### config.mk
export PLATFORM = ihp-sg13g2
export DESIGN_NAME = magnitude_comparator_serial_flat
export DESIGN_NICKNAME = d
export VERILOG_FILES = /design/src/rtl/magnitude_comparator_serial_if.sv /design/src/rtl/magnitude_comparator_serial.sv /design/src/flat_wrapper.sv
export SDC_FILE = /design/constraint.sdc
export NUM_CORES = 1
export LEC_CHECK = 0
export BUFFER_PORTS_ARGS = -buffer_cell sg13g2_buf_2
export CAP_MARGIN = 5
export CORE_MARGIN = 20
export CORE_UTILIZATION = 45
export DETAILED_ROUTE_END_ITERATION = 16
export GPL_ROUTABILITY_DRIVEN = 0
export HOLD_SLACK_MARGIN = 0.02
export PLACE_DENSITY = 0.75
export SYNTH_ARGS = -nofsm -noshare
export SYNTH_HDL_FRONTEND = slang
export SYNTH_SLANG_ARGS = --single-unit
### constraint.sdc
create_clock -name clk -period 2 [get_ports clk]
set_input_delay 0.4 -clock clk [delete_from_list [all_inputs] [get_ports clk]]
set_output_delay 0.4 -clock clk [all_outputs]
set_load 0.01 [all_outputs]
### src/rtl/magnitude_comparator_serial_if.sv
`default_nettype none
// +--------------------------------------------------------------------------+
// | magnitude_comparator_serial_if: start/operand/result bundle for the      |
// | serial magnitude comparator.                    Revision: 1.0            |
// +--------------------------------------------------------------------------+
interface magnitude_comparator_serial_if #(
  parameter int WIDTH = 16
);
  logic             start;
  logic [WIDTH-1:0] a;
  logic [WIDTH-1:0] b;
  logic             is_signed;
  logic             busy;
  logic             done;
  logic             a_greater;
  logic             equal;
  logic             b_greater;

  modport master (
    output start, a, b, is_signed,
    input  busy, done, a_greater, equal, b_greater
  );

  modport slave (
    input  start, a, b, is_signed,
    output busy, done, a_greater, equal, b_greater
  );
endinterface
`default_nettype wire

### src/rtl/magnitude_comparator_serial.sv
`default_nettype none
// +--------------------------------------------------------------------------+
// | magnitude_comparator_serial: multi-cycle MSB-first slice comparator with |
// | early exit. Signed mode built only with MAG_CMP_SIGNED_EN. Rev: 1.0      |
// +--------------------------------------------------------------------------+
module magnitude_comparator_serial #(
  parameter int WIDTH = 16,
  parameter int SLICE = 4
) (
  input  wire logic                     clk,
  input  wire logic                     rst_n,
  magnitude_comparator_serial_if.slave  bus
);
  localparam int NSLICE = WIDTH / SLICE;
  localparam int IDX_W  = (NSLICE > 1) ? $clog2(NSLICE) : 1;

  typedef enum logic [0:0] {
    IDLE    = 1'b0,
    COMPARE = 1'b1
  } state_t;

  state_t           state_q;
  logic [IDX_W-1:0] idx_q;
  logic [WIDTH-1:0] a_q;
  logic [WIDTH-1:0] b_q;
  logic             busy_q;
  logic             done_q;
  logic             agt_q;
  logic             eq_q;
  logic             bgt_q;

  logic [WIDTH-1:0] sign_flip;
  logic [SLICE-1:0] slice_a;
  logic [SLICE-1:0] slice_b;
  logic             slice_gt;
  logic             slice_lt;
  logic             last_slice;

`ifdef MAG_CMP_SIGNED_EN
  // Inverting the sign bit at latch time maps two's complement onto unsigned order;
  // only slice 0 sees it, and the mode is frozen with the operands.
  assign sign_flip = {bus.is_signed, {(WIDTH-1){1'b0}}};
`else
  logic unused_is_signed;
  assign unused_is_signed = bus.is_signed;
  assign sign_flip        = '0;
`endif

  // Operands shift left each cycle so the active slice is always the top SLICE bits.
  assign slice_a    = a_q[WIDTH-1 -: SLICE];
  assign slice_b    = b_q[WIDTH-1 -: SLICE];
  assign slice_gt   = (slice_a > slice_b);
  assign slice_lt   = (slice_a < slice_b);
  assign last_slice = (idx_q == IDX_W'(NSLICE - 1));

  always_ff @(posedge clk or negedge rst_n) begin
    if (!rst_n) begin
      state_q <= IDLE;
      idx_q   <= '0;
      a_q     <= '0;
      b_q     <= '0;
      busy_q  <= 1'b0;
      done_q  <= 1'b0;
      agt_q   <= 1'b0;
      eq_q    <= 1'b0;
      bgt_q   <= 1'b0;
    end else begin
      done_q <= 1'b0;
      case (state_q)
        IDLE: begin
          if (bus.start) begin
            a_q     <= bus.a ^ sign_flip;
            b_q     <= bus.b ^ sign_flip;
            idx_q   <= '0;
            busy_q  <= 1'b1;
            state_q <= COMPARE;
          end
        end
        COMPARE: begin
          if (slice_gt || slice_lt || last_slice) begin
            agt_q   <= slice_gt;
            bgt_q   <= slice_lt;
            eq_q    <= !(slice_gt || slice_lt);
            done_q  <= 1'b1;
            busy_q  <= 1'b0;
            state_q <= IDLE;
          end else begin
            a_q   <= a_q << SLICE;
            b_q   <= b_q << SLICE;
            idx_q <= idx_q + 1'b1;
          end
        end
        default: state_q <= IDLE;
      endcase
    end
  end

  assign bus.busy      = busy_q;
  assign bus.done      = done_q;
  assign bus.a_greater = agt_q;
  assign bus.equal     = eq_q;
  assign bus.b_greater = bgt_q;
endmodule
`default_nettype wire

### src/flat_wrapper.sv
// flat-port wrapper written by rule: the top's interface ports become plain ports
module magnitude_comparator_serial_flat 
#(
  parameter int WIDTH = 16,
  parameter int SLICE = 4
)
  (clk, rst_n, bus_start, bus_a, bus_b, bus_is_signed, bus_busy, bus_done, bus_a_greater, bus_equal, bus_b_greater);
  magnitude_comparator_serial_if #(.WIDTH(WIDTH)) bus_i ();
  input  wire logic clk;
  input  wire logic rst_n;
  input wire logic [$bits(bus_i.start)-1:0] bus_start;
  input wire logic [$bits(bus_i.a)-1:0] bus_a;
  input wire logic [$bits(bus_i.b)-1:0] bus_b;
  input wire logic [$bits(bus_i.is_signed)-1:0] bus_is_signed;
  output wire logic [$bits(bus_i.busy)-1:0] bus_busy;
  output wire logic [$bits(bus_i.done)-1:0] bus_done;
  output wire logic [$bits(bus_i.a_greater)-1:0] bus_a_greater;
  output wire logic [$bits(bus_i.equal)-1:0] bus_equal;
  output wire logic [$bits(bus_i.b_greater)-1:0] bus_b_greater;
  assign bus_i.start = bus_start;
  assign bus_i.a = bus_a;
  assign bus_i.b = bus_b;
  assign bus_i.is_signed = bus_is_signed;
  assign bus_busy = bus_i.busy;
  assign bus_done = bus_i.done;
  assign bus_a_greater = bus_i.a_greater;
  assign bus_equal = bus_i.equal;
  assign bus_b_greater = bus_i.b_greater;
  magnitude_comparator_serial #(.WIDTH(WIDTH), .SLICE(SLICE)) u_core (.clk(clk), .rst_n(rst_n), .bus(bus_i));
endmodule
==> metrics.md, run 1 <==
| Metric | Value |
|---|---|
| Status | finished, final reports clean |
| Post-synthesis sequential area ratio | 0.6020 |
| Initial antenna violation count | 0 |
| Crit path time final | about 1.5 ns |
| Leakage | 0.1969 uW |
| DIE AREA | 15,640 um^2 |
| Max-slew violations | 0 |
| Share of layout cells above drive strength 1 | 0.2008 |
| Maxcap violations | 0 |
| Post-CTS sizing | 0 |
| Vias in the first global route | 1,512 |
| Area of the core | 6706 um^2 |
| Vias post-DR | 1,378 |
| PortBufs | 39 |
| Final hold violations | 0 |
| Num tapcells | 0 |
| WL Metal2 | 3092 um |
| #FFs+latches synth | 40 |
| Max rail drop VDD | 5.309 mV |
| Routed Metal4 length | 61 um |
| Clk Tree Root Cell | buf_4 |
| CTS tree | done |
| DP Worst Slack | around 0.47 ns |
| Arrival time worst endpoint | 1.62 ns |
| Clk sinks | 40 |
| Endpoints failing setup | 0 |
| CP endpoint kind | register |
| FP Rows | 21 |
| Die width | 125.1 um |
| Starting density of the core | 0.4854 |
| First-pass GRT wire length | 8928 um |
| IO Count | 41 |
| Clock latency on the worst-skew pair | 0.22 ns |
| RSZ-0062 raised after global routing | false |
| Largest net degree at the start of global routing | 9 |
| Post-DP HPWL | 4548 um |
| Cell Area, Synth | 3255 um^2 |
| Setup_tns | 0 ns |
| Worst-margin pin slew | 0.3094 ns |
| Initial drt markers | 50 |
| H-tree depth | 3 |
| Distinct cells, synth | 16 |
| Worst path max stage delay | 0.30 ns |
| Worst path cell trace | xnor2_1, nand4_1, nor3_2, buf_1, buf_1, o21ai_1 |
| Max-fanout violation count | 0 |
| DRC Markers | 0 |
| Hold Buf Count CTS | 0 |
| Avg Synthesized Cell Area | 17.41 um^2 |
| CP max stage cell | nand4_1 |
| Crit Path Max Fanout | 8 |
| Post-layout nets | 282 |
| DRT antenna net count | 0 |
| Total gr overflow | 0 |
| Fin crit share | 0.7635 |
| CTS Buf Count | 9 |
| Final WL | 5617 um |
| Layout area overhead | 16.89% |
| Antenna cell count | 0 |
| Die Y | 125.1 um |
| PnR worst setup slack | 0.4729 ns |
| Clock slew at reported path FFs | about 0.040 ns |
| Synth warn | 1 |
| Post-Synthesis Cells | 187 |
| Crit path required time | roughly 2.1 ns |
| Kind of critical path | reg2reg |
| CTS Buffer Depth | 2 |
| Net Count, Synth | around 220 |
| Hold crit path type | reg2reg |
| Metal3 WL | between 2000 and 2500 um |
| Normalized max-slew margin | 0.8766 |
| Drt wl/cell | around 23 um |
| Crit path launch type | register |
| Clk_skew | 0.004170 ns |
| Vias per std cell | 5.648 |
| Fillers | 379 |
| Top layer reached by signal wires | Metal4 |
| Global Route Usage Sum | 0.05257 |
| Post-DP Area | 3674 um^2 |
| Drt pass-1 iters | 4 |
| CP most frequent cell | buf_1 |
| Post-route cell area | 3805 um^2 |
| F_max | ~650 MHz |
| Postcts setup bufs | 0 |
| PwrDens | 669.5 nW/um^2 |
==> power breakdown <==
part	internal, uW	switching [uW]	total [uW]
clock	164	161	325
combinational	251	327	578
sequential	1540	99.7	1640
total	1960	587	2550
==> through the flow <==
stage,util,std cells,hold slack (ns),total power (uW)
after floorplan,-,187,0.2706,2041
after global placement,0.5479,235,0.2746,2210
after detailed placement,0.5479,235,0.2751,2241
after CTS,0.5674,244,0.2873,2566
after global routing,0.5674,244,0.3068,2697
final,0.5674,244,0.2897,2547
==> per-layer routing <==
| layer | GRT usage | up-vias |
|---|---|---|
| Metal5 | 0 | - |
| Metal4 | 0 | 0 |
| Metal3 | 0.08732 | 9 |
| Metal2 | 0.1278 | 587 |
| Metal1 | - | 782 |
==> cell usage in the layout, fill, tap and decap left out <==
| cell type | synthesis | routed |
|---|---|---|
| nand4_1 | 1 | 1 |
| nor2b_1 | 3 | 3 |
| buf_4 | 0 | 9 |
| nor2_1 | 29 | 29 |
| nor3_2 | 1 | 1 |
| mux2_1 | 2 | 2 |
| and2_1 | 1 | 1 |
| nand2_1 | 18 | 18 |
| xnor2_1 | 4 | 4 |
| o21ai_1 | 10 | 10 |
| buf_2 | 0 | 39 |
| a221oi_1 | 26 | 26 |
| inv_1 | 36 | 36 |
| a21o_1 | 1 | 1 |
| dfrbpq_1 | 40 | 40 |
| buf_1 | 9 | 18 |
| a21oi_1 | 5 | 5 |
| nand2b_1 | 1 | 1 |
==> final timing paths <==
check / startpoint / to / slack, ns / depth (start not counted)
max in group asynchronous: rst_n / u_core.a_q[2] / 1.10 / 3
worst max-delay path: u_core.a_q[12] / u_core.a_q[3] / 0.47 / 6
worst max register to register: u_core.a_q[12] / u_core.a_q[3] / 0.47 / 6
worst min register to register: u_core.bus.equal / u_core.bus.equal / 0.29 / 2
worst min-delay path: u_core.bus.equal / u_core.bus.equal / 0.29 / 2
min in group asynchronous: rst_n / u_core.bus.equal / 0.40 / 1
==> sequential cells by signal (all words and copies together), names as in the netlist <==
signal,count
u_core.bus.b_greater,1
u_core.bus.done,1
u_core.idx_q,2
u_core.bus.a_greater,1
u_core.b_q,16
u_core.bus.busy,1
u_core.a_q,16
u_core.state_q,1
u_core.bus.equal,1
==> cell families after synthesis <==
family,count (synthesis),share of synthesized area
buf+inv,45,0.08027
simple gates,54,0.1271
flops,40,0.6020
compound gates,42,0.1616
xor+xnor,4,0.01784
mux,2,0.01115
==> synth_stat cells <==
master | count | area share
inv_1 | 36 | 0.060
dfrbpq_1 | 40 | 0.60
xnor2_1 | 4 | 0.018
nand4_1 | 1 | 0.0033
o21ai_1 | 10 | 0.028
a21o_1 | 1 | 0.0039
nand2_1 | 18 | 0.040
nor2_1 | 29 | 0.065
nand2b_1 | 1 | 0.0028
nor2b_1 | 3 | 0.0084
buf_1 | 9 | 0.020
mux2_1 | 2 | 0.011
a21oi_1 | 5 | 0.014
nor3_2 | 1 | 0.0050
a221oi_1 | 26 | 0.12
and2_1 | 1 | 0.0028
==> worst max-delay path: cells and delay by family, from the launching register on <==
| kind | cells | cell delay (ns) |
|---|---|---|
| compound gates | 1 | 0.10 |
| xor+xnor | 1 | 0.11 |
| buf+inv | 2 | 0.43 |
| flops | 1 | 0.21 |
| simple gates | 2 | 0.55 |
==> layout make-up <==
cell class                      count  area, um^2  share of cell area
Multi-Input combinational cell    102        1034              0.2718
Inverter                           36       196.0             0.05150
Timing Repair Buffer               57       484.4              0.1273
Clock buffer                        9       130.6             0.03433
Sequential cell                    40        1960              0.5150
Note: power is estimated with default switching activity, not from simulation.
==> run 2: changes to the inputs <==
PLACE_DENSITY = 0.78   (was 0.75)
clock period = 1.4 ns   (was 2 ns; I/O delays follow)
==> run 2 against run 1 <==
Against the previous run: final area up 0.81%; clock power up 42%; non-clock buffer count up 4; via count up 1.9%; core utilization up 0.46 points; worst setup slack worse by 0.34 ns; sequential share of layout area down 0.41 points; combinational power up 46%; global-route usage up 0.14 points; critical endpoint is now u_core.b_q[14]; largest cell class unchanged; highest routed layer unchanged.
==> metrics.md, run 2 (synthesis gave the netlist of run 1 again) <==
| Metric | Value |
|---|---|
| Status | finished, final reports clean |
| Fin crit share | 0.9049 |
| Initial antenna violation count | 0 |
| Clock latency on the worst-skew pair | 0.22 ns |
| Hold Buf Count CTS | 0 |
| CTS Buf Count | 9 |
| Hold crit path type | in2reg |
| PnR worst setup slack | 0.1332 ns |
| Maxcap violations | 0 |
| Crit Path Max Fanout | 8 |
| Max rail drop VDD | 7.541 mV |
| Final WL | 5623 um |
| PwrDens | 951.1 nW/um^2 |
| RSZ-0062 raised after global routing | false |
| Max-slew violations | 0 |
| Initial drt markers | 79 |
| Vias post-DR | around 1,400 |
| Crit path time final | approximately 1.3 ns |
| Endpoints failing setup | 0 |
| Vias in the first global route | 1,504 |
| Drt pass-1 iters | 4 |
| Leakage | ~0.20 uW |
| Placed instance count | 239 |
| Clk Tree Root Cell | buf_4 |
| Reg power frac | 0.642 |
| DIE AREA | between 15,000 and 20,000 um^2 |
| Clk sinks | 40 |
| Fillers | 359 |
| Post-layout nets | 286 |
| Setup_tns | 0 ns |
| Clock slew at reported path FFs | 0.04 ns |
| DP Worst Slack | 0.1285 ns |
| Kind of critical path | reg2reg |
| Area of the core | 6706 um^2 |
| Final hold violations | 0 |
| Clk_skew | 0.004754 ns |
| Fin cells | 248 |
| Post-DP HPWL | 4573 um |
| Hold path startpoint | bus_a[2] |
| P_sw | around 840 uW |
| Num tapcells | 0 |
| Drt wl/cell | 22.67 um |
| Max-fanout violation count | 0 |
| Crit path launch type | register |
| F_max | 789.4 MHz |
| Total gr overflow | 0 |
| Layout area overhead | 17.84% |
| PortBufs | 39 |
| Arrival time worst endpoint | around 1.4 ns |
| CP startpoint | u_core.b_q[12] |
| Largest net degree at the start of global routing | 9 |
| Share of layout cells above drive strength 1 | 0.2016 |
| Postcts setup bufs | 0 |
| Most frequent cells in the layout | buf_2 (40), dfrbpq_1 (40), inv_1 (36) |
| IO Count | between 40 and 50 |
| DRC Markers | 0 |
| Logic gate share of total power | 0.232 |
| Pint | 2809 uW |
| CTS Buffer Depth | 2 |
| First-pass GRT wire length | 9230 um |
| Vias per std cell | 5.661 |
| Antenna cell count | 0 |
| H-tree depth | 3 |
| Worst r2r src | u_core.b_q[12] |
| Crit path required time | 1.48 ns |
| Normalized max-slew margin | 0.8895 |
| Switching Share | 0.2300 |
| Die width | 125.1 um |
| CP endpoint kind | register |
| Starting density of the core | 0.4854 |
| Biggest regs | u_core.a_q: 16 flops, u_core.b_q: 16 flops, u_core.idx_q: 2 flops |
| Post-CTS sizing | 0 |
| CTS tree | done |
| Global Route Usage Sum | 0.05393 |
| Worst-margin pin slew | 0.2770 ns |
| FP Rows | 21 |
| Clock share of power | 0.126 |
| Total power | ~3600 uW |
| DRT antenna net count | 0 |
| Die Y | 125.1 um |
run 2: changes by cell type in the layout (fill, tap and decap cells not counted), sizes merged:
cell / delta
buf: +4
run 2: power by group through the flow:
| stage | clock (uW) | sequential [uW] | combinational [uW] |
|---|---|---|---|
| floorplan | 0 | 2350 | 570 |
| global placement | 0 | 2350 | 815 |
| detailed placement | 0 | 2360 | 845 |
| CTS | 471 | 2340 | 856 |
| global route | 510 | 2380 | 974 |
| finish | 460 | 2340 | 846 |
run 2: cell type report:
cell class | instances | area (um^2) | area share
clock buffers | 9 | 130.6 | 0.03406
inverters | 36 | 196.0 | 0.05109
multi-input cells | 102 | 1034 | 0.2696
flip-flops and latches | 40 | 1960 | 0.5109
repair buffers | 61 | 515.3 | 0.1343
run 2: layer usage:
layer	routed length [um]	share of wire	vias up	track usage
Metal5	0	0	-	0
Metal1	-	-	786	-
Metal4	90	0.016	0	0
Metal3	2464	0.44	20	0.08823
Metal2	3068	0.55	598	0.1329
run 2: worst max-delay path: stages, from the launching register on:
cell      delay (ns)
dfrbpq_1        0.21
xnor2_1         0.10
nand4_1         0.21
nor3_2          0.12
buf_1           0.18
buf_1           0.19
a221oi_1        0.13
run 2: path summary, 6_finish.rpt:
path,slack (ns),endpoint,depth (start not counted)
max in group asynchronous,0.72,u_core.a_q[1],3
worst min-delay path,0.22,u_core.a_q[2],3
min in group asynchronous,0.28,u_core.a_q[13],1
worst min register to register,0.29,u_core.bus.busy,2
worst max-delay path,0.13,u_core.b_q[14],6
worst max register to register,0.13,u_core.b_q[14],6
run 2: through the flow:
| stage | cell area, um^2 | hold WS, ns | utilization |
|---|---|---|---|
| finish | 3836 | 0.2205 | 0.5720 |
| global route | 3836 | 0.1986 | 0.5720 |
| CTS | 3836 | 0.2080 | 0.5720 |
| detailed placement | 3705 | 0.2856 | 0.5525 |
| global placement | 3705 | 0.2742 | 0.5525 |
| floorplan | 3255 | 0.2706 | - |
==> run 3: changes to the inputs <==
CELL_PAD_IN_SITES_DETAIL_PLACEMENT = 1   (was not set)
CELL_PAD_IN_SITES_GLOBAL_PLACEMENT = 2   (was not set)
CORE_UTILIZATION = 32   (was 45)
PLACE_DENSITY = 0.82   (was 0.78)
==> run 3 against run 2 <==
Against the previous run: power rose by 0.88%; register-to-register slack improved by 0.02 ns; final area rose by 0.71%; cell count rose by 0.40%; first-iteration DRC count fell by 1.3%; clock power rose by 4%; maximum frequency rose by 1.4%; sequential share of layout area fell by 0.36 points; count of clock-buffer cells in the layout did not move; clock skew fell by 0.0013 ns; critical endpoint is now u_core.a_q[12]; highest routed layer unchanged.
==> metrics.md, run 3 (synthesis gave the netlist of run 1 again) <==
| Metric | Value |
|---|---|
| Status | finished, final reports clean |
| Layout area overhead | 18.67% |
| Vias per std cell | approximately 5.7 |
| Worst path max stage delay | 0.22 ns |
| Area of the core | between 9000 and 10,000 um^2 |
| Flip-flop and latch area | 1960 um^2 |
| Clock latency on the worst-skew pair | 0.22 ns |
| Antenna cell count | 0 |
| Multi-input combinational cell area | 1034 um^2 |
| Max rail drop VDD | 6.256 mV |
| F_max | 800.2 MHz |
| Postcts setup bufs | 0 |
| Hold crit path type | in2reg |
| Fillers | around 670 |
| Clk Tree Root Cell | buf_4 |
| Hold Buf Count CTS | 0 |
| PwrDens | 952.7 nW/um^2 |
| Initial antenna violation count | 0 |
| Fin cells | between 200 and 250 |
| PortBufs | 39 |
| Worst path cell trace | xnor2_1, nand4_1, nor3_2, buf_1, buf_2, a221oi_1 |
| Initial drt markers | 78 |
| Drt pass-1 iters | 4 |
| Biggest regs | u_core.a_q: 16 flops, u_core.b_q: 16 flops, u_core.idx_q: 2 flops |
| CP max stage cell | dfrbpq_1 |
| Num tapcells | 0 |
| Endpoints failing setup | 0 |
| Max-slew violations | 0 |
| CP startpoint | u_core.a_q[12] |
| Total gr overflow | 0 |
| Hold path startpoint | bus_b[3] |
| R2r worst-path depth | 6 |
| DRT antenna net count | 0 |
| Clock slew at reported path FFs | 0.04 ns |
| Largest net degree at the start of global routing | 9 |
| CTS tree | done |
| Final hold violations | 0 |
| DIE AREA | 19,840 um^2 |
| Kind of critical path | reg2reg |
| Crit path launch type | register |
| Placed instance count | 240 |
| Reg2reg end | u_core.a_q[12] |
| DRC Markers | 0 |
| Worst r2r src | u_core.a_q[12] |
| Arrival time worst endpoint | 1.34 ns |
| Reg2reg setup slack | 0.15 ns |
| Starting density of the core | 0.3433 |
| CTS Buf Count | 9 |
| Global Route Usage Sum | 0.04599 |
| Vias in the first global route | about 1,600 |
| Die Y | 140.9 um |
| Crit Path Max Fanout | 8 |
| Most frequent cells in the layout | buf_2 (43), dfrbpq_1 (40), inv_1 (36) |
| Clk sinks | 40 |
| PnR worst setup slack | roughly 0.15 ns |
| Vias post-DR | about 1,400 |
| FP Rows | 25 |
| CP endpoint kind | register |
| Post-layout nets | 287 |
| Commonest non-fill, non-tap cell in the layout | buf_2 |
| Fin crit share | 0.8926 |
| Max-fanout violation count | 0 |
| Final WL | 6239 um |
| Setup_tns | 0 ns |
| Normalized max-slew margin | 0.9096 |
| Worst-margin pin slew | 0.2268 ns |
| Die width | about 140 um |
| H-tree depth | 3 |
| Share of layout cells above drive strength 1 | 0.2209 |
| Crit path required time | 1.49 ns |
| IO Count | 41 |
| DP Worst Slack | between 0.08 and 0.09 ns |
| Drt wl/cell | 25.06 um |
| Crit path to | u_core.a_q[12] |
| Clk_skew | between 0.003 and 0.004 ns |
| CTS Buffer Depth | 2 |
| Maxcap violations | 0 |
| RSZ-0062 raised after global routing | false |
| Crit path time final | 1.250 ns |
| Post-DP HPWL | 5035 um |
| Leakage | 0.3454 uW |
| First-pass GRT wire length | 9820 um |
## run 3: cell count changes in the layout (fill, tap and decap cells not counted), sizes merged
cell / delta
buf: +1
## run 3: critical path, delay by kind of cell (launching register included)
family | cells | cell delay (ns)
buffers and inverters | 2 | 0.37
and+or+nand+nor | 2 | 0.33
DFF | 1 | 0.22
xor gates and xnor gates | 1 | 0.11
AOI/OAI and AO/OA | 1 | 0.09
## run 3: metrics by stage
step           total power [uW]  hold slack [ns]  area, um^2  utilization
2_1_floorplan              2915           0.2706        3255            -
5_1_grt                    3901           0.1906        3863       0.4075
4_1_cts                    3723           0.1972        3859       0.4071
6_report                   3680           0.2103        3863       0.4075
3_3_place_gp               3200           0.2739        3729       0.3933
3_5_place_dp               3237           0.2785        3729       0.3933
## run 3: where the power goes
part,switching (uW),internal [uW]
registers,141,2210
logic,474,381
clock network,242,235
total,858,2820
## run 3: repair_timing
action                                  4_1_cts  5_1_grt
endpoints found under the setup margin        0       16
resized for setup                             0        2
hold endpoints to repair                      0        0
## run 3: routing by layer
layer	vias up	GRT usage	wire length [um]
Metal1	786	-	-
Metal2	627	0.1168	3427
Metal3	17	0.07260	2720
Metal4	0	0	91
Metal5	-	0	0
## run 3: worst min-delay path by stage
stage / to / slack, ns / depth (start not counted)
floorplan: u_core.idx_q[1] / 0.27 / 2
global placement: u_core.bus.equal / 0.27 / 2
detailed placement: u_core.bus.equal / 0.28 / 2
CTS: u_core.b_q[3] / 0.20 / 3
global route: u_core.b_q[3] / 0.19 / 3
finish: u_core.b_q[3] / 0.21 / 3
## run 3: layout make-up
| type | count | area share |
|---|---|---|
| Clock buffer | 9 | 0.03382 |
| Inverter | 36 | 0.05073 |
| Multi-Input combinational cell | 102 | 0.2677 |
| Sequential cell | 40 | 0.5073 |
| Timing Repair Buffer | 62 | 0.1404 |
